--- config.mk ---
export PLATFORM = asap7
export DESIGN_NAME = ps2_mouse_packet_decoder_flat
export DESIGN_NICKNAME = d
export VERILOG_FILES = /design/src/rtl/ps2_mouse_packet_decoder_if.sv /design/src/rtl/ps2_mouse_packet_decoder.sv /design/src/flat_wrapper.sv
export SDC_FILE = /design/constraint.sdc
export NUM_CORES = 1
export LEC_CHECK = 0
export BUFFER_PORTS_ARGS = -buffer_cell BUFx2_ASAP7_75t_R
export CORE_MARGIN = 1.5
export CORE_UTILIZATION = 40
export CORNER = BC
export CTS_CLUSTER_SIZE = 40
export DETAILED_ROUTE_END_ITERATION = 7
export GPL_TIMING_DRIVEN = 0
export PLACE_DENSITY_LB_ADDON = 0.1
export SLEW_MARGIN = 10
export SYNTH_ARGS = -nofsm -noshare
export SYNTH_HDL_FRONTEND = slang
export SYNTH_SLANG_ARGS = --single-unit
--- constraint.sdc ---
# times in ps, capacitances in fF
create_clock -name CLOCK -period 960 [get_ports CLOCK]
set_input_delay 192 -clock CLOCK [delete_from_list [all_inputs] [get_ports CLOCK]]
set_output_delay 192 -clock CLOCK [all_outputs]
set_load 2 [all_outputs]
--- src/rtl/ps2_mouse_packet_decoder_if.sv ---
// Byte-stream input and decoded-packet outputs of the PS/2 mouse packet decoder.
// master = byte source / consumer of decoded data, slave = the decoder itself.
interface ps2_mouse_packet_decoder_if #(
  parameter int POS_W = 10
);
  logic [7:0]        rx_data;
  logic              rx_valid;
  logic [2:0]        buttons;
  logic signed [8:0] dx;
  logic signed [8:0] dy;
  logic signed [3:0] dz;
  logic [1:0]        ovf;
  logic              pkt_valid;
  logic [POS_W-1:0]  pos_x;
  logic [POS_W-1:0]  pos_y;
  logic              sync_err;
  logic              timeout;

  modport master (
    output rx_data, rx_valid,
    input  buttons, dx, dy, dz, ovf, pkt_valid, pos_x, pos_y, sync_err, timeout
  );

  modport slave (
    input  rx_data, rx_valid,
    output buttons, dx, dy, dz, ovf, pkt_valid, pos_x, pos_y, sync_err, timeout
  );
endinterface

--- src/rtl/ps2_mouse_packet_decoder.sv ---
// Assembles PS/2 mouse bytes into 3- or 4-byte packets, decodes buttons/deltas and
// tracks a clamped cursor; resyncs on a bad sync bit or an inter-byte timeout.
module ps2_mouse_packet_decoder #(
  parameter int PACKET_BYTES = 3,
  parameter int POS_W        = 10,
  parameter int X_MAX        = 639,
  parameter int Y_MAX        = 479,
  parameter int TIMEOUT_CYC  = 2500000,
  parameter int TO_W         = 22
) (
  input logic CLOCK,
  input logic reset,
  ps2_mouse_packet_decoder_if.slave bus
);
  localparam int                    SW       = POS_W + 2;
  localparam logic [1:0]            LAST_IDX = 2'(PACKET_BYTES - 1);
  localparam logic [TO_W-1:0]       TO_LAST  = TO_W'(TIMEOUT_CYC - 1);
  localparam logic signed [SW-1:0]  X_LIM    = SW'(X_MAX);
  localparam logic signed [SW-1:0]  Y_LIM    = SW'(Y_MAX);

  typedef enum logic [1:0] {
    WAIT_B0 = 2'd0,
    WAIT_B1 = 2'd1,
    WAIT_B2 = 2'd2,
    WAIT_B3 = 2'd3
  } state_t;

  state_t           state_reg, state_next, cur_state;
  logic [TO_W-1:0]  cnt_reg, cnt_next;
  logic             expire, store_en, do_decode, sync_next, timeout_next;

  logic [2:0][7:0]  pkt_byte;
  logic [3:0]       dz_raw;

  logic [2:0]        buttons_reg;
  logic signed [8:0] dx_reg, dy_reg;
  logic signed [3:0] dz_reg;
  logic [1:0]        ovf_reg;
  logic              pkt_valid_reg, sync_err_reg, timeout_reg;
  logic [POS_W-1:0]  pos_x_reg, pos_y_reg;

  // Earlier packet bytes are held in registers; the final byte is used straight off rx_data.
  genvar gi;
  generate
    for (gi = 0; gi < 3; gi++) begin : g_byte
      if (gi < PACKET_BYTES - 1) begin : g_store
        logic [7:0] byte_reg;
        always_ff @(posedge CLOCK) begin
          if (reset) begin
            byte_reg <= '0;
          end else if (store_en && (2'(cur_state) == 2'(gi))) begin
            byte_reg <= bus.rx_data;
          end
        end
        assign pkt_byte[gi] = byte_reg;
      end else begin : g_live
        assign pkt_byte[gi] = bus.rx_data;
      end
    end

    if (PACKET_BYTES == 4) begin : g_wheel
      assign dz_raw = bus.rx_data[3:0];
    end else begin : g_no_wheel
      assign dz_raw = 4'h0;
    end
  endgenerate

  always_ff @(posedge CLOCK) begin
    if (reset) begin
      state_reg <= WAIT_B0;
      cnt_reg   <= '0;
    end else begin
      state_reg <= state_next;
      cnt_reg   <= cnt_next;
    end
  end

  // Expiry forces the FSM back to WAIT_B0 first, so a byte arriving on that
  // same cycle is judged as a fresh byte0 candidate.
  always_comb begin
    state_next   = state_reg;
    cnt_next     = '0;
    expire       = 1'b0;
    store_en     = 1'b0;
    do_decode    = 1'b0;
    sync_next    = 1'b0;
    timeout_next = 1'b0;

    if (state_reg != WAIT_B0) begin
      if (cnt_reg == TO_LAST) begin
        expire = 1'b1;
      end else if (!bus.rx_valid) begin
        cnt_next = cnt_reg + 1'b1;
      end
    end

    cur_state = expire ? WAIT_B0 : state_reg;

    if (expire) begin
      timeout_next = 1'b1;
      state_next   = WAIT_B0;
    end

    if (bus.rx_valid) begin
      if (cur_state == WAIT_B0) begin
        if (bus.rx_data[3]) begin
          store_en   = 1'b1;
          state_next = WAIT_B1;
        end else begin
          // The timeout pulse owns this cycle; the rejected byte is still dropped.
          sync_next = !expire;
        end
      end else if (2'(cur_state) == LAST_IDX) begin
        do_decode  = pkt_byte[0][3];
        state_next = WAIT_B0;
      end else begin
        store_en   = 1'b1;
        state_next = state_t'(2'(cur_state) + 2'd1);
      end
    end
  end

  logic signed [8:0]    dx_pkt, dy_pkt;
  logic signed [SW-1:0] x_step, y_step, x_sum, y_sum;
  logic [POS_W-1:0]     x_clamp, y_clamp;

  // Wide signed sum so the clamp sees true over/underflow instead of a wrap.
  always_comb begin
    dx_pkt = {pkt_byte[0][4], pkt_byte[1]};
    dy_pkt = {pkt_byte[0][5], pkt_byte[2]};
    x_step = pkt_byte[0][6] ? '0 : {{(SW-9){dx_pkt[8]}}, dx_pkt};
    y_step = pkt_byte[0][7] ? '0 : {{(SW-9){dy_pkt[8]}}, dy_pkt};
    x_sum  = $signed({2'b00, pos_x_reg}) + x_step;
    y_sum  = $signed({2'b00, pos_y_reg}) - y_step;

    if (x_sum < 0) begin
      x_clamp = '0;
    end else if (x_sum > X_LIM) begin
      x_clamp = POS_W'(X_MAX);
    end else begin
      x_clamp = x_sum[POS_W-1:0];
    end

    if (y_sum < 0) begin
      y_clamp = '0;
    end else if (y_sum > Y_LIM) begin
      y_clamp = POS_W'(Y_MAX);
    end else begin
      y_clamp = y_sum[POS_W-1:0];
    end
  end

  always_ff @(posedge CLOCK) begin
    if (reset) begin
      buttons_reg   <= '0;
      dx_reg        <= '0;
      dy_reg        <= '0;
      dz_reg        <= '0;
      ovf_reg       <= '0;
      pkt_valid_reg <= 1'b0;
      sync_err_reg  <= 1'b0;
      timeout_reg   <= 1'b0;
      pos_x_reg     <= POS_W'(X_MAX >> 1);
      pos_y_reg     <= POS_W'(Y_MAX >> 1);
    end else begin
      pkt_valid_reg <= do_decode;
      sync_err_reg  <= sync_next;
      timeout_reg   <= timeout_next;
      if (do_decode) begin
        buttons_reg <= pkt_byte[0][2:0];
        dx_reg      <= dx_pkt;
        dy_reg      <= dy_pkt;
        dz_reg      <= dz_raw;
        ovf_reg     <= pkt_byte[0][7:6];
        pos_x_reg   <= x_clamp;
        pos_y_reg   <= y_clamp;
      end
    end
  end

  assign bus.buttons   = buttons_reg;
  assign bus.dx        = dx_reg;
  assign bus.dy        = dy_reg;
  assign bus.dz        = dz_reg;
  assign bus.ovf       = ovf_reg;
  assign bus.pkt_valid = pkt_valid_reg;
  assign bus.pos_x     = pos_x_reg;
  assign bus.pos_y     = pos_y_reg;
  assign bus.sync_err  = sync_err_reg;
  assign bus.timeout   = timeout_reg;

endmodule

--- src/flat_wrapper.sv ---
// flat-port wrapper written by rule: the top's interface ports become plain ports
module ps2_mouse_packet_decoder_flat 
#(
  parameter int PACKET_BYTES = 3,
  parameter int POS_W        = 10,
  parameter int X_MAX        = 639,
  parameter int Y_MAX        = 479,
  parameter int TIMEOUT_CYC  = 2500000,
  parameter int TO_W         = 22
)
  (CLOCK, reset, bus_rx_data, bus_rx_valid, bus_buttons, bus_dx, bus_dy, bus_dz, bus_ovf, bus_pkt_valid, bus_pos_x, bus_pos_y, bus_sync_err, bus_timeout);
  ps2_mouse_packet_decoder_if #(.POS_W(POS_W)) bus_i ();
  input logic CLOCK;
  input logic reset;
  input wire logic [$bits(bus_i.rx_data)-1:0] bus_rx_data;
  input wire logic [$bits(bus_i.rx_valid)-1:0] bus_rx_valid;
  output wire logic [$bits(bus_i.buttons)-1:0] bus_buttons;
  output wire logic [$bits(bus_i.dx)-1:0] bus_dx;
  output wire logic [$bits(bus_i.dy)-1:0] bus_dy;
  output wire logic [$bits(bus_i.dz)-1:0] bus_dz;
  output wire logic [$bits(bus_i.ovf)-1:0] bus_ovf;
  output wire logic [$bits(bus_i.pkt_valid)-1:0] bus_pkt_valid;
  output wire logic [$bits(bus_i.pos_x)-1:0] bus_pos_x;
  output wire logic [$bits(bus_i.pos_y)-1:0] bus_pos_y;
  output wire logic [$bits(bus_i.sync_err)-1:0] bus_sync_err;
  output wire logic [$bits(bus_i.timeout)-1:0] bus_timeout;
  assign bus_i.rx_data = bus_rx_data;
  assign bus_i.rx_valid = bus_rx_valid;
  assign bus_buttons = bus_i.buttons;
  assign bus_dx = bus_i.dx;
  assign bus_dy = bus_i.dy;
  assign bus_dz = bus_i.dz;
  assign bus_ovf = bus_i.ovf;
  assign bus_pkt_valid = bus_i.pkt_valid;
  assign bus_pos_x = bus_i.pos_x;
  assign bus_pos_y = bus_i.pos_y;
  assign bus_sync_err = bus_i.sync_err;
  assign bus_timeout = bus_i.timeout;
  ps2_mouse_packet_decoder #(.PACKET_BYTES(PACKET_BYTES), .POS_W(POS_W), .X_MAX(X_MAX), .Y_MAX(Y_MAX), .TIMEOUT_CYC(TIMEOUT_CYC), .TO_W(TO_W)) u_core (.CLOCK(CLOCK), .reset(reset), .bus(bus_i));
endmodule
== Word-level counts from Yosys, hierarchy flattened ==
Cells that the tools add are included.

* $add $sub $neg: 4
* Magnitude comparators: 4
* Equality and inequality tests: 3
* Multiplexer cells: 21
* Bitwise gates (word level): 3
* Reductions and logical operators: 7

{| class="wikitable"
|+ Operators by type and width
! cell !! number
|-
| two-way mux 10 bit || 4
|-
| < comparator 12 x 1 -> 1 bit, second input constant || 2
|-
| two-way mux 12 bit || 2
|-
| adder 22 x 1 -> 22 bit, second input constant || 1
|-
| equality test 22 bit, second input constant || 1
|-
| adder 11 x 12 -> 12 bit || 1
|-
| greater-than comparator 12 x 10 -> 1 bit, second input constant || 1
|-
| greater-than comparator 12 x 11 -> 1 bit, second input constant || 1
|-
| subtractor 11 x 12 -> 12 bit || 1
|-
| two-way mux 1 bit || 10
|-
| two-way mux 2 bit || 5
|-
| OR reduction 4 bit || 2
|-
| NOT 1 bit || 3
|-
| adder 2 x 1 -> 2 bit, second input constant || 1
|-
| equality test 2 x 1 -> 1 bit, second input constant || 1
|-
| equality test 2 bit, second input constant || 1
|-
| logical AND 1 bit || 2
|-
| logical NOT 2 bit || 1
|-
| nonzero test 2 bit || 1
|-
| logical NOT 1 bit || 1
|}

* Register bits: 86
* Input bits: 11
* Output and inout port bits: 50
* Logic and storage cells: 55

== Logic depth before layout (Yosys ltp) ==
Gate-level depths: netlist of run 1.

* Depth in word-level cells: 9
* Gate-level depth with buffers: 15
* Depth with buffers taken out: 13

== Worst setup path after synthesis of run 1 ==
OpenSTA, ideal clock, no wires.

* Path type: in2reg
* Start: input port bus_rx_data[0]
* End: register u_core.pos_y_reg[1], in the netlist u_core.bus.pos_y[1]
* Library setup time: 9.3 ps
* Arrival time: 431.8 ps
* Required time: 950.7 ps
* Setup slack: 518.9 ps
* Stages: 12
* Path buffers: 0
* Path through: AND3x1 > FAx1 > INVx1 > AO32x1 > OR4x1 > AO22x1 > OA21x2 > XNOR2x2 > INVx1 > AO221x1 > OR2x2 > AO221x1

* Longest elaborated chain between the ends: 5
* Elaborated cells on any way between the ends: 6
* Those cells by class: add/sub: 1; order compare: 2; mux: 3

{| class="wikitable"
|+ Ends and longest elaborated chain
! what !! RTL line !! source
|-
| start: declaration || flat_wrapper.sv:15 || <nowiki>input wire logic [$bits(bus_i.rx_data)-1:0] bus_rx_data;</nowiki>
|-
| two-way mux 12 bit (*) || ps2_mouse_packet_decoder.sv:132 || <nowiki>y_step = pkt_byte[0][7] ? '0 : {{(SW-9){dy_pkt[8]}}, dy_pkt};</nowiki>
|-
| subtractor 11 x 12 -> 12 bit (*) || ps2_mouse_packet_decoder.sv:134 || <nowiki>y_sum = $signed({2'b00, pos_y_reg}) - y_step;</nowiki>
|-
| greater-than comparator 12 x 10 -> 1 bit || ps2_mouse_packet_decoder.sv:146 || <nowiki>end else if (y_sum > Y_LIM) begin</nowiki>
|-
| two-way mux 10 bit || ps2_mouse_packet_decoder.sv:146 ||
|-
| two-way mux 10 bit (*) || ps2_mouse_packet_decoder.sv:144 || <nowiki>if (y_sum < 0) begin</nowiki>
|-
| end signal: assignment || ps2_mouse_packet_decoder.sv:164 || <nowiki>pos_y_reg <= POS_W'(Y_MAX >> 1);</nowiki>
|-
| end signal: assignment || ps2_mouse_packet_decoder.sv:176 || <nowiki>pos_y_reg <= y_clamp;</nowiki>
|-
| end: declaration || ps2_mouse_packet_decoder.sv:40 || <nowiki>logic [POS_W-1:0] pos_x_reg, pos_y_reg;</nowiki>
|}

Every way passes the cells marked *; elsewhere a longest branch is shown, timed or not.
A chain may end at the register's enable or synchronous reset.

== Worst setup path after layout of run 1 ==
* Start: input port bus_rx_data[0]
* End: register u_core.pos_y_reg[3], in the netlist u_core.bus.pos_y[3]

The elaborated chain is that of the path after synthesis.

==> results of run 1 <==
==> area by class of cell <==
| cell class | count | share of cell area, % |
|---|---|---|
| buffer | 47 | 4.15 |
| clock inverter | 5 | 0.565 |
| sequential | 85 | 30.0 |
| tie | 5 | 0.265 |
| tap | 98 | 3.46 |
| clock buffer | 11 | 1.92 |
| multi-input combinational | 398 | 51.3 |
| inverter | 72 | 3.81 |
| timing repair buffer | 51 | 4.50 |
==> final timing paths <==
path | endpoint | slack, ps
max | u_core.bus.pos_y[3] | 533
min | u_core.g_byte[0].g_store.byte_reg[3] | 37
max reg2reg | u_core.bus.pos_x[8] | 552
min reg2reg | u_core.g_byte[0].g_store.byte_reg[3] | 37
==> metrics by stage <==
step | power, W | instance area, um2
after detailed placement | 0.000191 | 80.5
after floorplan | 0.000185 | 74.0
final | 0.000286 | 82.6
after global routing | 0.000293 | 82.6
after CTS | 0.000288 | 82.6
after global placement | 0.000191 | 80.5
==> power by group <==
part / leakage, nW / internal [W] / switching (W) / total (W)
sequential: 13.4 / 0.000135 / 0.00000197 / 0.000137
clock: 1.73 / 0.0000471 / 0.0000526 / 0.0000997
combinational: 44.3 / 0.0000243 / 0.0000245 / 0.0000488
==> cell usage in the layout (no fill, tap or decap), types with 2 or more instances in the layout <==
master and count:
TIELOx1_ASAP7_75t_R 5, AO21x1_ASAP7_75t_R 50, OA211x2_ASAP7_75t_R 46, XNOR2x2_ASAP7_75t_R 20, AOI21x1_ASAP7_75t_R 3, DFFHQNx1_ASAP7_75t_R 85
NOR2x1_ASAP7_75t_R 10, INVx3_ASAP7_75t_R 2, OR3x2_ASAP7_75t_R 5, AO221x1_ASAP7_75t_R 7, FAx1_ASAP7_75t_R 2, AND4x1_ASAP7_75t_R 12
AND5x1_ASAP7_75t_R 3, OAI21x1_ASAP7_75t_R 21, INVx5_ASAP7_75t_R 2, AO22x1_ASAP7_75t_R 2, AND2x2_ASAP7_75t_R 22, XOR2x2_ASAP7_75t_R 9
OR2x4_ASAP7_75t_R 6, OR2x2_ASAP7_75t_R 14, BUFx2_ASAP7_75t_R 98, OA21x2_ASAP7_75t_R 28, OR3x1_ASAP7_75t_R 9, MAJx2_ASAP7_75t_R 4
INVx1_ASAP7_75t_R 72, OR4x2_ASAP7_75t_R 2, AND3x1_ASAP7_75t_R 44, NAND3x1_ASAP7_75t_R 4, BUFx4_ASAP7_75t_R 9, OR4x1_ASAP7_75t_R 2
OA22x2_ASAP7_75t_R 2, OR3x4_ASAP7_75t_R 3, NAND2x1_ASAP7_75t_R 53, AO32x1_ASAP7_75t_R 6
==> metal layers <==
metal | part of all wire, % | wire length [um] | global-route usage (%) | vias to the layer above
M1 | - | - | - | 2181
M2 | 42 | 696 | 16.7 | 3028
M3 | 48 | 785 | 14.1 | 247
M4 | 6.5 | 107 | 1.63 | 46
M5 | 3.3 | 54 | 2.51 | 0
M6 | 0 | 0 | 0 | 0
M7 | 0 | 0 | 0 | -
==> worst max-delay path: cells and delay by family <==
family / cells / cell delay [ps]
xor+xnor: 1 / 18
compound gates: 5 / 120
simple gates: 3 / 70
buf+inv: 3 / 39
fa+ha+maj: 1 / 25
==> kinds of logic (layout without fill, tap and decap cells) <==
group | Yosys count | after routing | synth area share (%)
AO/OA/AOI/OAI | 171 | 171 | 25.5
XOR/XNOR | 30 | 30 | 6.54
adder cells (fa/ha/maj) | 6 | 6 | 1.26
buffers and inverters | 119 | 186 | 8.91
flip-flops | 85 | 85 | 33.6
other | 1 | 5 | 0.0593
AND/OR/NAND/NOR | 191 | 191 | 24.2
==> flow_summary.html, run 1 <==
<table>
<tr><th>Metric</th><th>Value</th></tr>
<tr><th colspan="2">Timing</th></tr>
<tr><td>Setup ws final</td><td>about 530 ps</td></tr>
<tr><td>Post-route worst hold slack</td><td>roughly 37 ps</td></tr>
<tr><td>Final-layout setup total negative slack</td><td>0 ps</td></tr>
<tr><td>Final period utilization</td><td>between 40 and 50%</td></tr>
<tr><td>Maximum clock frequency</td><td>~2300 MHz</td></tr>
<tr><td>Number of failing hold endpoints at the final stage</td><td>0</td></tr>
<tr><td>Unrepaired setup endpoints after global routing</td><td>false</td></tr>
<tr><td>Final count of negative-setup-slack endpoints</td><td>0</td></tr>
<tr><td>Final critical path time including I/O delays and setup</td><td>approximately 430 ps</td></tr>
<tr><td>Fin Clk Skew</td><td>about 4.0 ps</td></tr>
<tr><td>Max-slew violation count</td><td>0</td></tr>
<tr><td>Slew Limit Headroom</td><td>76.7%</td></tr>
<tr><td>Slew at the pin closest to its max-slew limit</td><td>between 70 and 80 ps</td></tr>
<tr><th colspan="2">Finish</th></tr>
<tr><td>Sequential standard cell area</td><td>between 20 and 25 um2</td></tr>
<tr><td>Final standard cell utilization of the core</td><td>between 40 and 50%</td></tr>
<tr><td>Flip-flop count of the largest register after layout</td><td>22</td></tr>
<tr><td>Signed area change from the synthesized netlist to the final layout</td><td>11.9%</td></tr>
<tr><td>Final Non-Filler Cells</td><td>approximately 770</td></tr>
<tr><td>Final Net Count</td><td>approximately 680</td></tr>
<tr><td>Proportion of layout cells with a drive suffix above 1</td><td>roughly 41%</td></tr>
<tr><td>Final-layout fill cell count</td><td>972</td></tr>
<tr><td>Area of the multi-input gates</td><td>42.4 um2</td></tr>
<tr><td>Antenna diode count</td><td>0</td></tr>
<tr><th colspan="2">Synth</th></tr>
<tr><td>Average cell area after synthesis</td><td>around 0.12 um2</td></tr>
<tr><td>Count of state elements after synthesis</td><td>85</td></tr>
<tr><td>Cell area after synthesis</td><td>between 70 and 80 um2</td></tr>
<tr><td>Most common library cells after synthesis</td><td>85 x DFFHQNx1_ASAP7_75t_R, 72 x INVx1_ASAP7_75t_R, 53 x NAND2x1_ASAP7_75t_R, 50 x AO21x1_ASAP7_75t_R, 47 x BUFx2_ASAP7_75t_R</td></tr>
<tr><td>Most instantiated flip-flop cell in the synthesis netlist</td><td>DFFHQNx1_ASAP7_75t_R</td></tr>
<tr><td>Yosys top cell area share</td><td>approximately 34%</td></tr>
<tr><td>Post-synth cell types</td><td>40</td></tr>
<tr><td>Share of synthesized registers carrying an async set or reset</td><td>0%</td></tr>
<tr><td>Largest cells by area after synthesis</td><td>DFFHQNx1_ASAP7_75t_R 34%, OA211x2_ASAP7_75t_R 7.3%, NAND2x1_ASAP7_75t_R 6.3%, AO21x1_ASAP7_75t_R 5.9%, AND3x1_ASAP7_75t_R 5.2%</td></tr>
<tr><td>Most numerous cell in the Yosys netlist</td><td>DFFHQNx1_ASAP7_75t_R</td></tr>
<tr><td>Number of warnings issued by yosys</td><td>1</td></tr>
<tr><td>Library cell with the largest summed area after synthesis</td><td>DFFHQNx1_ASAP7_75t_R</td></tr>
<tr><td>Portion of the post-synthesis area used by sequential elements</td><td>around a third</td></tr>
<tr><td>Number of cells produced by synthesis</td><td>~600</td></tr>
<tr><th colspan="2">Place</th></tr>
<tr><td>GPL Wtd Cong</td><td>roughly 0.56</td></tr>
<tr><td>Number of cells after detailed placement</td><td>around 760</td></tr>
<tr><td>Port Buffer Count</td><td>51</td></tr>
<tr><td>Worst setup timing slack at the placement stage</td><td>between 400 and 500 ps</td></tr>
<tr><td>HPWL after detailed placement</td><td>~1200 um</td></tr>
<tr><th colspan="2">Worst hold path</th></tr>
<tr><td>Worst hold path class</td><td>flop to flop</td></tr>
<tr><td>Min-Delay Startpoint</td><td>u_core.g_byte[0].g_store.byte_reg[3]</td></tr>
<tr><td>WHS Path Cells</td><td>1</td></tr>
<tr><th colspan="2">Setup path</th></tr>
<tr><td>Endpoint type of the worst setup path</td><td>flop</td></tr>
<tr><td>Length in cells of the worst reg-to-reg path</td><td>14</td></tr>
<tr><td>Kind of critical path</td><td>input pin to flop</td></tr>
<tr><td>Beginning of the worst register-to-register path</td><td>u_core.g_byte[0].g_store.byte_reg[6]</td></tr>
<tr><td>Arr. time, crit path</td><td>approximately 470 ps</td></tr>
<tr><td>Critical path launch point type</td><td>input pin</td></tr>
<tr><td>Critical path cell sequence</td><td>BUFx2, AND3x1, FAx1, INVx1, AO32x1, OR4x1, AO22x1, OA21x2, XNOR2x2, INVx1, AO221x1, OR2x2, AO221x1</td></tr>
<tr><td>Max stage delay cell, worst path</td><td>AO221x1_ASAP7_75t_R</td></tr>
<tr><td>Required @ worst endpoint</td><td>between 1000 and 1500 ps</td></tr>
<tr><td>Critical Path Source</td><td>bus_rx_data[0]</td></tr>
<tr><td>Delay contributed by the slowest stage of the critical path</td><td>approximately 33 ps</td></tr>
<tr><td>Crit path max fanout</td><td>6</td></tr>
<tr><th colspan="2">Drt</th></tr>
<tr><td>DRC violations left</td><td>0</td></tr>
<tr><td>Starting DRC count in detailed routing</td><td>141</td></tr>
<tr><td>DR vias/cell</td><td>between 7 and 8</td></tr>
<tr><td>Vias</td><td>~5500</td></tr>
<tr><td>Post-route antenna net violation count</td><td>0</td></tr>
<tr><td>Routed Wire Length</td><td>about 1600 um</td></tr>
<tr><td>First-pass iteration count of the detailed router</td><td>4</td></tr>
<tr><td>WL per Instance</td><td>approximately 2.1 um</td></tr>
<tr><th colspan="2">Clock network</th></tr>
<tr><td>Resized cells post-CTS</td><td>0</td></tr>
<tr><td>Number of clock sinks</td><td>between 80 and 90</td></tr>
<tr><td>Post-CTS Setup Bufs</td><td>0</td></tr>
<tr><td>Worst skew pair latency</td><td>approximately 50 ps</td></tr>
<tr><td>Clock tree root driver cell</td><td>BUFx4_ASAP7_75t_R</td></tr>
<tr><td>Hold-fix buffers, CTS</td><td>0</td></tr>
<tr><td>Maximum number of buffers from clock root to sink</td><td>2</td></tr>
<tr><td>Number of buffers created by CTS</td><td>9</td></tr>
<tr><td>Clock-pin transition on the worst setup and hold timing paths</td><td>a little over 20 ps</td></tr>
<tr><td>CTS tree</td><td>built</td></tr>
<tr><td>H-tree levels</td><td>3</td></tr>
<tr><th colspan="2">Power and ir drop</th></tr>
<tr><td>Power density cells</td><td>between 3000 and 4000 nW/um2</td></tr>
<tr><td>Static leakage</td><td>~59 nW</td></tr>
<tr><td>Max VDD drop</td><td>about 0.98 mV</td></tr>
<tr><th colspan="2">Die</th></tr>
<tr><td>Site row count</td><td>approximately 50</td></tr>
<tr><td>Area of the die</td><td>approximately 270 um2</td></tr>
<tr><td>Floorplan die height</td><td>~17 um</td></tr>
<tr><td>Initial core utilization</td><td>41.1%</td></tr>
<tr><td>Num ports</td><td>slightly above 60</td></tr>
<tr><td>Die width</td><td>16.6 um</td></tr>
<tr><td>Placeable Area</td><td>~180 um2</td></tr>
<tr><th colspan="2">Global route</th></tr>
<tr><td>All-Layer GR Usage</td><td>under 10%</td></tr>
<tr><td>Total congestion overflow</td><td>0</td></tr>
<tr><td>Maximum number of pins on one net before global-route repair</td><td>16</td></tr>
<tr><td>First-pass GRT wire length</td><td>about 2600 um</td></tr>
<tr><td>Number of global-route vias before repair</td><td>5010</td></tr>
<tr><th colspan="2">Outcome</th></tr>
<tr><td>Result of the run</td><td>finished clean</td></tr>
<tr><th colspan="2">Job</th></tr>
<tr><td>Max-cap violations</td><td>0</td></tr>
</table>
No activity file was read; power rests on OpenSTA's default activity.
==> inputs of run 2 (changes only) <==
Clock period 960 ps to 360 ps, I/O delays scaled along.
==> flow_summary.html, run 2 (same netlist as run 1, synthesis figures left out) <==
<table>
<tr><th>Metric</th><th>Value</th></tr>
<tr><th colspan="2">Outcome</th></tr>
<tr><td>Result of the run</td><td>finished clean</td></tr>
<tr><th colspan="2">Clock network</th></tr>
<tr><td>Worst skew pair latency</td><td>49 ps (about the same)</td></tr>
<tr><td>Number of clock sinks</td><td>85 (unchanged)</td></tr>
<tr><td>H-tree levels</td><td>3 (unchanged)</td></tr>
<tr><td>Clock tree root driver cell</td><td>BUFx4_ASAP7_75t_R</td></tr>
<tr><td>Clock-pin transition on the worst setup and hold timing paths</td><td>21 ps (about the same)</td></tr>
<tr><td>Maximum number of buffers from clock root to sink</td><td>2 (unchanged)</td></tr>
<tr><td>CTS tree</td><td>built</td></tr>
<tr><td>Number of buffers created by CTS</td><td>9 (unchanged)</td></tr>
<tr><td>Hold-fix buffers, CTS</td><td>0 (unchanged)</td></tr>
<tr><th colspan="2">Drt</th></tr>
<tr><td>Post-route antenna net violation count</td><td>0 (unchanged)</td></tr>
<tr><td>Routed Wire Length</td><td>1690 um (+2.6%)</td></tr>
<tr><td>Vias</td><td>5533 (+0.56%)</td></tr>
<tr><td>DRC violations left</td><td>0 (unchanged)</td></tr>
<tr><td>First-pass iteration count of the detailed router</td><td>4 (unchanged)</td></tr>
<tr><td>Starting DRC count in detailed routing</td><td>129 (-8.5%)</td></tr>
<tr><td>WL per Instance</td><td>2.15 um (+0.73%)</td></tr>
<tr><td>DR vias/cell</td><td>7.04 (-1.2%)</td></tr>
<tr><th colspan="2">Power and ir drop</th></tr>
<tr><td>Gate power share</td><td>17.4% (+0.3 points)</td></tr>
<tr><td>Clock group share of total power</td><td>35.9% (+1.0 points)</td></tr>
<tr><td>Internal power contribution</td><td>0.000577 W (+180%)</td></tr>
<tr><td>Static leakage</td><td>62.2 nW (+4.7%)</td></tr>
<tr><td>Power density cells</td><td>9300 nW/um2 (+170%)</td></tr>
<tr><td>Switching component of the power</td><td>0.000208 W (+160%)</td></tr>
<tr><td>Max VDD drop</td><td>2.97 mV (+200%)</td></tr>
<tr><td>Sw Ratio</td><td>26.5% (-1.2 points)</td></tr>
<tr><td>Sequential fraction of design power</td><td>46.7% (-1.3 points)</td></tr>
<tr><th colspan="2">Timing</th></tr>
<tr><td>Final count of negative-setup-slack endpoints</td><td>0 (unchanged)</td></tr>
<tr><td>Setup ws final</td><td>7.86 ps (-525 ps)</td></tr>
<tr><td>Maximum clock frequency</td><td>around 2800 MHz</td></tr>
<tr><td>Slew Limit Headroom</td><td>75.6% (-1.0 points)</td></tr>
<tr><td>Number of failing hold endpoints at the final stage</td><td>0 (unchanged)</td></tr>
<tr><td>Final critical path time including I/O delays and setup</td><td>352 ps</td></tr>
<tr><td>Slew at the pin closest to its max-slew limit</td><td>78.0 ps (+3.27 ps)</td></tr>
<tr><td>Fin Clk Skew</td><td>3.31 ps (-0.708 ps)</td></tr>
<tr><td>Max-slew violation count</td><td>0 (unchanged)</td></tr>
<tr><td>Final period utilization</td><td>97.8%</td></tr>
<tr><td>Post-route worst hold slack</td><td>36.7 ps (-0.289 ps)</td></tr>
<tr><td>Unrepaired setup endpoints after global routing</td><td>false</td></tr>
<tr><th colspan="2">Finish</th></tr>
<tr><td>Most common cell after layout, fill and taps aside</td><td>BUFx2_ASAP7_75t_R</td></tr>
<tr><td>Final-layout fill cell count</td><td>1023 (+5.2%)</td></tr>
<tr><td>Signed area change from the synthesized netlist to the final layout</td><td>14.3%</td></tr>
<tr><td>Flip-flop count of the largest register after layout</td><td>22 (unchanged)</td></tr>
<tr><td>Final Net Count</td><td>696 (+2.1%)</td></tr>
<tr><td>Proportion of layout cells with a drive suffix above 1</td><td>43.0% (+1.6 points)</td></tr>
<tr><td>Layout Cell Area excl Fill</td><td>84.3 um2 (+2.1%)</td></tr>
<tr><td>Antenna diode count</td><td>0 (unchanged)</td></tr>
<tr><td>Most frequent cells in the layout</td><td>95 x BUFx2_ASAP7_75t_R, 84 x DFFHQNx1_ASAP7_75t_R, 71 x INVx1_ASAP7_75t_R, 53 x NAND2x1_ASAP7_75t_R, 50 x AO21x1_ASAP7_75t_R</td></tr>
<tr><th colspan="2">Global route</th></tr>
<tr><td>Most Crowded Layer GR</td><td>M2</td></tr>
<tr><td>All-Layer GR Usage</td><td>7.21% (+0.014 points)</td></tr>
<tr><td>First-pass GRT wire length</td><td>2580 um (+0.54%)</td></tr>
<tr><td>M4 demand-to-capacity share in global routing</td><td>1.84% (+0.21 points)</td></tr>
<tr><td>M2 demand-to-capacity share in global routing</td><td>16.4% (-0.23 points)</td></tr>
<tr><td>Number of global-route vias before repair</td><td>5075 (+1.3%)</td></tr>
<tr><td>Total congestion overflow</td><td>0 (unchanged)</td></tr>
<tr><td>M3 routing resource usage after global routing</td><td>14.5% (+0.39 points)</td></tr>
<tr><td>Maximum number of pins on one net before global-route repair</td><td>20 (+4)</td></tr>
<tr><th colspan="2">Job</th></tr>
<tr><td>Max-cap violations</td><td>0 (unchanged)</td></tr>
<tr><th colspan="2">Setup path</th></tr>
<tr><td>Critical path launch point type</td><td>flop</td></tr>
<tr><td>Crit path max fanout</td><td>5 (-1)</td></tr>
<tr><td>Endpoint type of the worst setup path</td><td>flop</td></tr>
<tr><td>Required @ worst endpoint</td><td>403 ps (-598 ps)</td></tr>
<tr><td>Minimum setup slack among reg-to-reg paths</td><td>8 ps (-544 ps)</td></tr>
<tr><td>Kind of critical path</td><td>flop to flop</td></tr>
<tr><td>Arr. time, crit path</td><td>395 ps (-73 ps)</td></tr>
<tr><th colspan="2">Place</th></tr>
<tr><td>Placed Area</td><td>80.6 um2 (about the same)</td></tr>
<tr><td>Port Buffer Count</td><td>51 (unchanged)</td></tr>
<tr><td>Worst setup timing slack at the placement stage</td><td>-33.6 ps (-511 ps)</td></tr>
<tr><td>HPWL after detailed placement</td><td>1250 um (-0.26%)</td></tr>
<tr><td>GPL Wtd Cong</td><td>0.570 (+1.8%)</td></tr>
<tr><th colspan="2">Die</th></tr>
<tr><td>Num ports</td><td>61 (unchanged)</td></tr>
<tr><td>Floorplan die height</td><td>16.6 um (unchanged)</td></tr>
<tr><td>Die width</td><td>16.6 um (unchanged)</td></tr>
<tr><td>Area of the die</td><td>275 um2 (unchanged)</td></tr>
<tr><td>Site row count</td><td>49 (unchanged)</td></tr>
<tr><td>Initial core utilization</td><td>41.1% (unchanged)</td></tr>
<tr><td>Placeable Area</td><td>179 um2 (unchanged)</td></tr>
<tr><th colspan="2">Worst hold path</th></tr>
<tr><td>Worst hold path class</td><td>flop to flop</td></tr>
</table>
[run 2: cell types whose count changed in the layout (fill, tap and decap cells not counted), moves of 2 or more]
| cell | change |
|---|---|
| INVx5_ASAP7_75t_R | -2 |
| BUFx6f_ASAP7_75t_R | +4 |
| BUFx2_ASAP7_75t_R | -3 |
| BUFx3_ASAP7_75t_R | +14 |
[run 2: worst paths after layout]
check	cells past startpoint	endpoint	from
worst max-delay path	10	u_core.cnt_reg[21]	u_core.cnt_reg[3]
worst min-delay path	1	u_core.g_byte[0].g_store.byte_reg[3]	u_core.g_byte[0].g_store.byte_reg[3]
worst max register to register	10	u_core.cnt_reg[21]	u_core.cnt_reg[3]
worst min register to register	1	u_core.g_byte[0].g_store.byte_reg[3]	u_core.g_byte[0].g_store.byte_reg[3]
[run 2: what timing repair did]
action	in CTS	in global routing
setup buffers	4	12
endpoints found under the hold margin	0	0
resized for setup	3	5
pin swaps	3	7
setup endpoints to repair	17	14
[run 2: layout make-up]
type	instances	area (um2)	share of cell area, %
clock inverter	3	0.262	0.311
multi-input combinational	398	42.4	50.3
buffer	45	3.47	4.11
sequential	85	24.8	29.4
tap	98	2.86	3.39
tie	5	0.219	0.259
inverter	72	3.16	3.75
clock buffer	13	1.94	2.30
timing repair buffer	67	5.23	6.21
[run 2: routing by layer]
| layer | part of all wire, % | wire [um] |
|---|---|---|
| M2 | 42 | 714 |
| M5 | 3.3 | 55 |
| M3 | 48 | 815 |
| M6 | 0 | 0 |
| M4 | 6.0 | 102 |
| M7 | 0 | 0 |
[run 2: through the flow]
stage               setup TNS (ps)  total power (W)  std cells  utilization (%)
detailed placement            -408         0.000511        756             45.0
global route                     0         0.000805        786             47.0
global placement              -421         0.000511        756             45.0
CTS                              0         0.000782        775             46.4
floorplan                    -3.74         0.000495        607                -
finish                           0         0.000785        786             47.0
[run 2: power by group through the flow]
stage	combinational [W]	sequential [W]	clock, W
after floorplan	0.000115	0.000380	0
after global placement	0.000130	0.000381	0
after detailed placement	0.000130	0.000381	0
after CTS	0.000131	0.000367	0.000284
after global routing	0.000142	0.000367	0.000296
final	0.000136	0.000367	0.000282
[run 2: critical path: stages (launching register included)]
cell	delay, ps
DFFHQNx1_ASAP7_75t_R	44
OR5x2_ASAP7_75t_R	46
OR3x2_ASAP7_75t_R	32
OR4x2_ASAP7_75t_R	37
OR3x2_ASAP7_75t_R	30
OR3x2_ASAP7_75t_R	31
OR4x2_ASAP7_75t_R	38
OR3x2_ASAP7_75t_R	31
OR3x2_ASAP7_75t_R	29
XNOR2x1_ASAP7_75t_R	11
AND2x4_ASAP7_75t_R	15
==> inputs of run 3 (changes only) <==
Settings changed: CORE_UTILIZATION 40 to 54.
==> flow_summary.html, run 3 (same netlist as run 1, synthesis figures left out) <==
<table>
<tr><th>Metric</th><th>Value</th></tr>
<tr><th colspan="2">Drt</th></tr>
<tr><td>M2 layer wirelength in the final routing</td><td>598 um (-16%)</td></tr>
<tr><td>Vias</td><td>5545 (+0.22%)</td></tr>
<tr><td>DR vias/cell</td><td>7.21 (+2.4%)</td></tr>
<tr><td>WL per Instance</td><td>2.03 um (-5.4%)</td></tr>
<tr><td>Post-route antenna net violation count</td><td>0 (unchanged)</td></tr>
<tr><td>DRC violations left</td><td>0 (unchanged)</td></tr>
<tr><td>Routed Wire Length</td><td>1560 um (-7.4%)</td></tr>
<tr><td>First-pass iteration count of the detailed router</td><td>4 (unchanged)</td></tr>
<tr><td>Starting DRC count in detailed routing</td><td>149 (+16%)</td></tr>
<tr><td>DR WL M4</td><td>134 um (+31%)</td></tr>
<tr><td>Length of routed M3 wiring</td><td>774 um (-5.0%)</td></tr>
<tr><th colspan="2">Setup path</th></tr>
<tr><td>Minimum setup slack among reg-to-reg paths</td><td>6 ps (-2 ps)</td></tr>
<tr><td>Arr. time, crit path</td><td>397 ps (about the same)</td></tr>
<tr><td>Destination of the worst register-to-register timing path</td><td>u_core.cnt_reg[21]</td></tr>
<tr><td>Kind of critical path</td><td>flop to flop</td></tr>
<tr><td>Length in cells of the worst reg-to-reg path</td><td>10 (unchanged)</td></tr>
<tr><td>Crit path max fanout</td><td>5 (unchanged)</td></tr>
<tr><td>Required @ worst endpoint</td><td>403 ps (about the same)</td></tr>
<tr><td>Endpoint type of the worst setup path</td><td>flop</td></tr>
<tr><td>Beginning of the worst register-to-register path</td><td>u_core.cnt_reg[0]</td></tr>
<tr><td>Critical path launch point type</td><td>flop</td></tr>
<tr><th colspan="2">Finish</th></tr>
<tr><td>Antenna diode count</td><td>0 (unchanged)</td></tr>
<tr><td>Final Non-Filler Cells</td><td>769 (-2.2%)</td></tr>
<tr><td>Final Net Count</td><td>693 (-0.43%)</td></tr>
<tr><td>Final-layout fill cell count</td><td>745 (-27%)</td></tr>
<tr><td>Proportion of layout cells with a drive suffix above 1</td><td>43.1% (about the same)</td></tr>
<tr><td>Signed area change from the synthesized netlist to the final layout</td><td>13.5%</td></tr>
<tr><td>Most frequent cells in the layout</td><td>95 x BUFx2_ASAP7_75t_R, 83 x DFFHQNx1_ASAP7_75t_R, 71 x INVx1_ASAP7_75t_R, 53 x NAND2x1_ASAP7_75t_R, 50 x AO21x1_ASAP7_75t_R</td></tr>
<tr><td>Most common cell after layout, fill and taps aside</td><td>BUFx2_ASAP7_75t_R</td></tr>
<tr><td>Layout Cell Area excl Fill</td><td>83.7 um2 (-0.74%)</td></tr>
<tr><td>Area of the multi-input gates</td><td>42.4 um2 (about the same)</td></tr>
<tr><td>Sequential standard cell area</td><td>24.8 um2 (about the same)</td></tr>
<tr><td>Flip-flop count of the largest register after layout</td><td>22 (unchanged)</td></tr>
<tr><th colspan="2">Worst hold path</th></tr>
<tr><td>Worst hold path class</td><td>flop to flop</td></tr>
<tr><td>Min-Delay Startpoint</td><td>u_core.g_byte[0].g_store.byte_reg[3]</td></tr>
<tr><td>WHS Path Cells</td><td>1 (unchanged)</td></tr>
<tr><td>Hold EP</td><td>u_core.g_byte[0].g_store.byte_reg[3]</td></tr>
<tr><th colspan="2">Clock network</th></tr>
<tr><td>CTS tree</td><td>built</td></tr>
<tr><td>Number of buffers created by CTS</td><td>9 (unchanged)</td></tr>
<tr><td>Hold-fix buffers, CTS</td><td>0 (unchanged)</td></tr>
<tr><td>Clock tree root driver cell</td><td>BUFx4_ASAP7_75t_R</td></tr>
<tr><td>Clock-pin transition on the worst setup and hold timing paths</td><td>20 ps (about the same)</td></tr>
<tr><td>H-tree levels</td><td>3 (unchanged)</td></tr>
<tr><td>Maximum number of buffers from clock root to sink</td><td>2 (unchanged)</td></tr>
<tr><td>Number of clock sinks</td><td>85 (unchanged)</td></tr>
<tr><td>Worst skew pair latency</td><td>49 ps (about the same)</td></tr>
<tr><th colspan="2">Job</th></tr>
<tr><td>Max-cap violations</td><td>0 (unchanged)</td></tr>
<tr><th colspan="2">Place</th></tr>
<tr><td>HPWL after detailed placement</td><td>1180 um (-4.9%)</td></tr>
<tr><td>GPL Wtd Cong</td><td>0.553 (-2.9%)</td></tr>
<tr><td>Port Buffer Count</td><td>51 (unchanged)</td></tr>
<tr><td>Placed Area</td><td>80.2 um2 (-0.51%)</td></tr>
<tr><td>Number of cells after detailed placement</td><td>742 (-1.9%)</td></tr>
<tr><th colspan="2">Die</th></tr>
<tr><td>Num ports</td><td>61 (unchanged)</td></tr>
<tr><td>Area of the die</td><td>216 um2 (-22%)</td></tr>
<tr><td>Floorplan die height</td><td>14.7 um (-11%)</td></tr>
<tr><td>Site row count</td><td>42 (-14%)</td></tr>
<tr><td>Die width</td><td>14.7 um (-11%)</td></tr>
<tr><td>Placeable Area</td><td>132 um2 (-26%)</td></tr>
<tr><td>Initial core utilization</td><td>55.8% (+15 points)</td></tr>
<tr><th colspan="2">Timing</th></tr>
<tr><td>Maximum clock frequency</td><td>2830 MHz (-0.47%)</td></tr>
<tr><td>Max-slew violation count</td><td>0 (unchanged)</td></tr>
<tr><td>Post-route worst hold slack</td><td>37.1 ps (+0.497 ps)</td></tr>
<tr><td>Final-layout setup total negative slack</td><td>0 ps (unchanged)</td></tr>
<tr><td>Fin Clk Skew</td><td>3.88 ps (+0.575 ps)</td></tr>
<tr><td>Slew at the pin closest to its max-slew limit</td><td>76.0 ps (-2.00 ps)</td></tr>
<tr><td>Final count of negative-setup-slack endpoints</td><td>0 (unchanged)</td></tr>
<tr><td>Slew Limit Headroom</td><td>76.3% (+0.62 points)</td></tr>
<tr><td>Final period utilization</td><td>98.3% (+0.46 points)</td></tr>
<tr><td>Number of failing hold endpoints at the final stage</td><td>0 (unchanged)</td></tr>
<tr><td>Unrepaired setup endpoints after global routing</td><td>false</td></tr>
<tr><td>Final critical path time including I/O delays and setup</td><td>354 ps (+1.67 ps)</td></tr>
<tr><th colspan="2">Global route</th></tr>
<tr><td>First-pass GRT wire length</td><td>2450 um (-5.0%)</td></tr>
<tr><td>All-Layer GR Usage</td><td>8.83% (+1.6 points)</td></tr>
<tr><td>Maximum number of pins on one net before global-route repair</td><td>20 (unchanged)</td></tr>
<tr><td>Number of global-route vias before repair</td><td>5068 (-0.14%)</td></tr>
<tr><td>Total congestion overflow</td><td>0 (unchanged)</td></tr>
<tr><th colspan="2">Power and ir drop</th></tr>
<tr><td>Max VDD drop</td><td>3.52 mV (+18%)</td></tr>
<tr><td>Internal power contribution</td><td>0.000581 W (+0.69%)</td></tr>
<tr><td>Gate power share</td><td>16.9% (-0.5 points)</td></tr>
<tr><td>Total power consumption of the routed design</td><td>0.000785 W (about the same)</td></tr>
<tr><td>Power density cells</td><td>9370 nW/um2 (+0.75%)</td></tr>
<tr><td>Static leakage</td><td>62.0 nW (-0.43%)</td></tr>
<tr><td>Sequential fraction of design power</td><td>46.7% (about the same)</td></tr>
<tr><td>Switching component of the power</td><td>0.000204 W (-1.9%)</td></tr>
<tr><td>Sw Ratio</td><td>26.0% (-0.51 points)</td></tr>
<tr><td>Clock group share of total power</td><td>36.3% (+0.4 points)</td></tr>
<tr><th colspan="2">Outcome</th></tr>
<tr><td>Result of the run</td><td>finished clean</td></tr>
</table>
## run 3: cell count changes in the layout (fill, tap and decap cells not counted), sizes merged
cell and change:
BUF -2, INV -1
## run 3: metrics by stage
step                setup slack [ps]  utilization [%]
detailed placement             -33.9             60.6
floorplan                      -3.74                -
CTS                            0.917             62.6
finish                          6.19             63.3
global placement               -30.3             60.6
global route                  0.0843             63.3
## run 3: cell type report
type                    instances  area share [%]
flip-flops and latches         85            29.6
multi-input cells             398            50.7
repair buffers                 64            5.87
clock buffers                  14            2.46
clock inverters                 2           0.261
tie cells                       5           0.261
plain buffers                  45            4.14
inverters                      72            3.78
well taps                      84            2.93
## run 3: layer usage
metal	vias to the layer above	share of wire (%)	GRT usage, %
M6	0	0	0
M7	-	0	0
M5	0	3.3	2.65
M4	50	8.6	2.45
M2	3009	38	19.5
M3	283	50	18.3
M1	2203	-	-
## run 3: worst max path at each step
stage                                    startpoint  depth (start not counted)                   to
5_1_grt                           u_core.cnt_reg[0]                         10   u_core.cnt_reg[21]
6_report                          u_core.cnt_reg[0]                         10   u_core.cnt_reg[21]
3_5_place_dp   u_core.g_byte[0].g_store.byte_reg[6]                         14  u_core.bus.pos_x[8]
3_3_place_gp   u_core.g_byte[0].g_store.byte_reg[6]                         14  u_core.bus.pos_x[8]
2_1_floorplan  u_core.g_byte[0].g_store.byte_reg[6]                         14  u_core.bus.pos_x[8]
4_1_cts        u_core.g_byte[0].g_store.byte_reg[6]                         15  u_core.bus.pos_x[8]
## run 3: power groups by stage
stage | registers (W) | clock network [W] | logic, W
after CTS | 0.000367 | 0.000287 | 0.000130
after floorplan | 0.000380 | 0 | 0.000115
after global placement | 0.000381 | 0 | 0.000129
final | 0.000367 | 0.000285 | 0.000133
after global routing | 0.000367 | 0.000297 | 0.000138
after detailed placement | 0.000381 | 0 | 0.000130
## run 3: what timing repair did
action | CTS | global route
resized for setup | 4 | 8
cloned | 0 | 0
setup buffers | 4 | 9
pin swaps | 6 | 5
setup endpoints to repair | 17 | 14
## run 3: worst max-delay path, stage by stage, from the launching register on
cell                  delay, ps
DFFHQNx2_ASAP7_75t_R         46
OR5x2_ASAP7_75t_R            47
OR3x2_ASAP7_75t_R            31
OR4x2_ASAP7_75t_R            37
OR3x2_ASAP7_75t_R            30
OR3x2_ASAP7_75t_R            31
OR4x2_ASAP7_75t_R            38
OR3x2_ASAP7_75t_R            31
OR3x2_ASAP7_75t_R            29
XNOR2x1_ASAP7_75t_R          11
AND2x4_ASAP7_75t_R           15
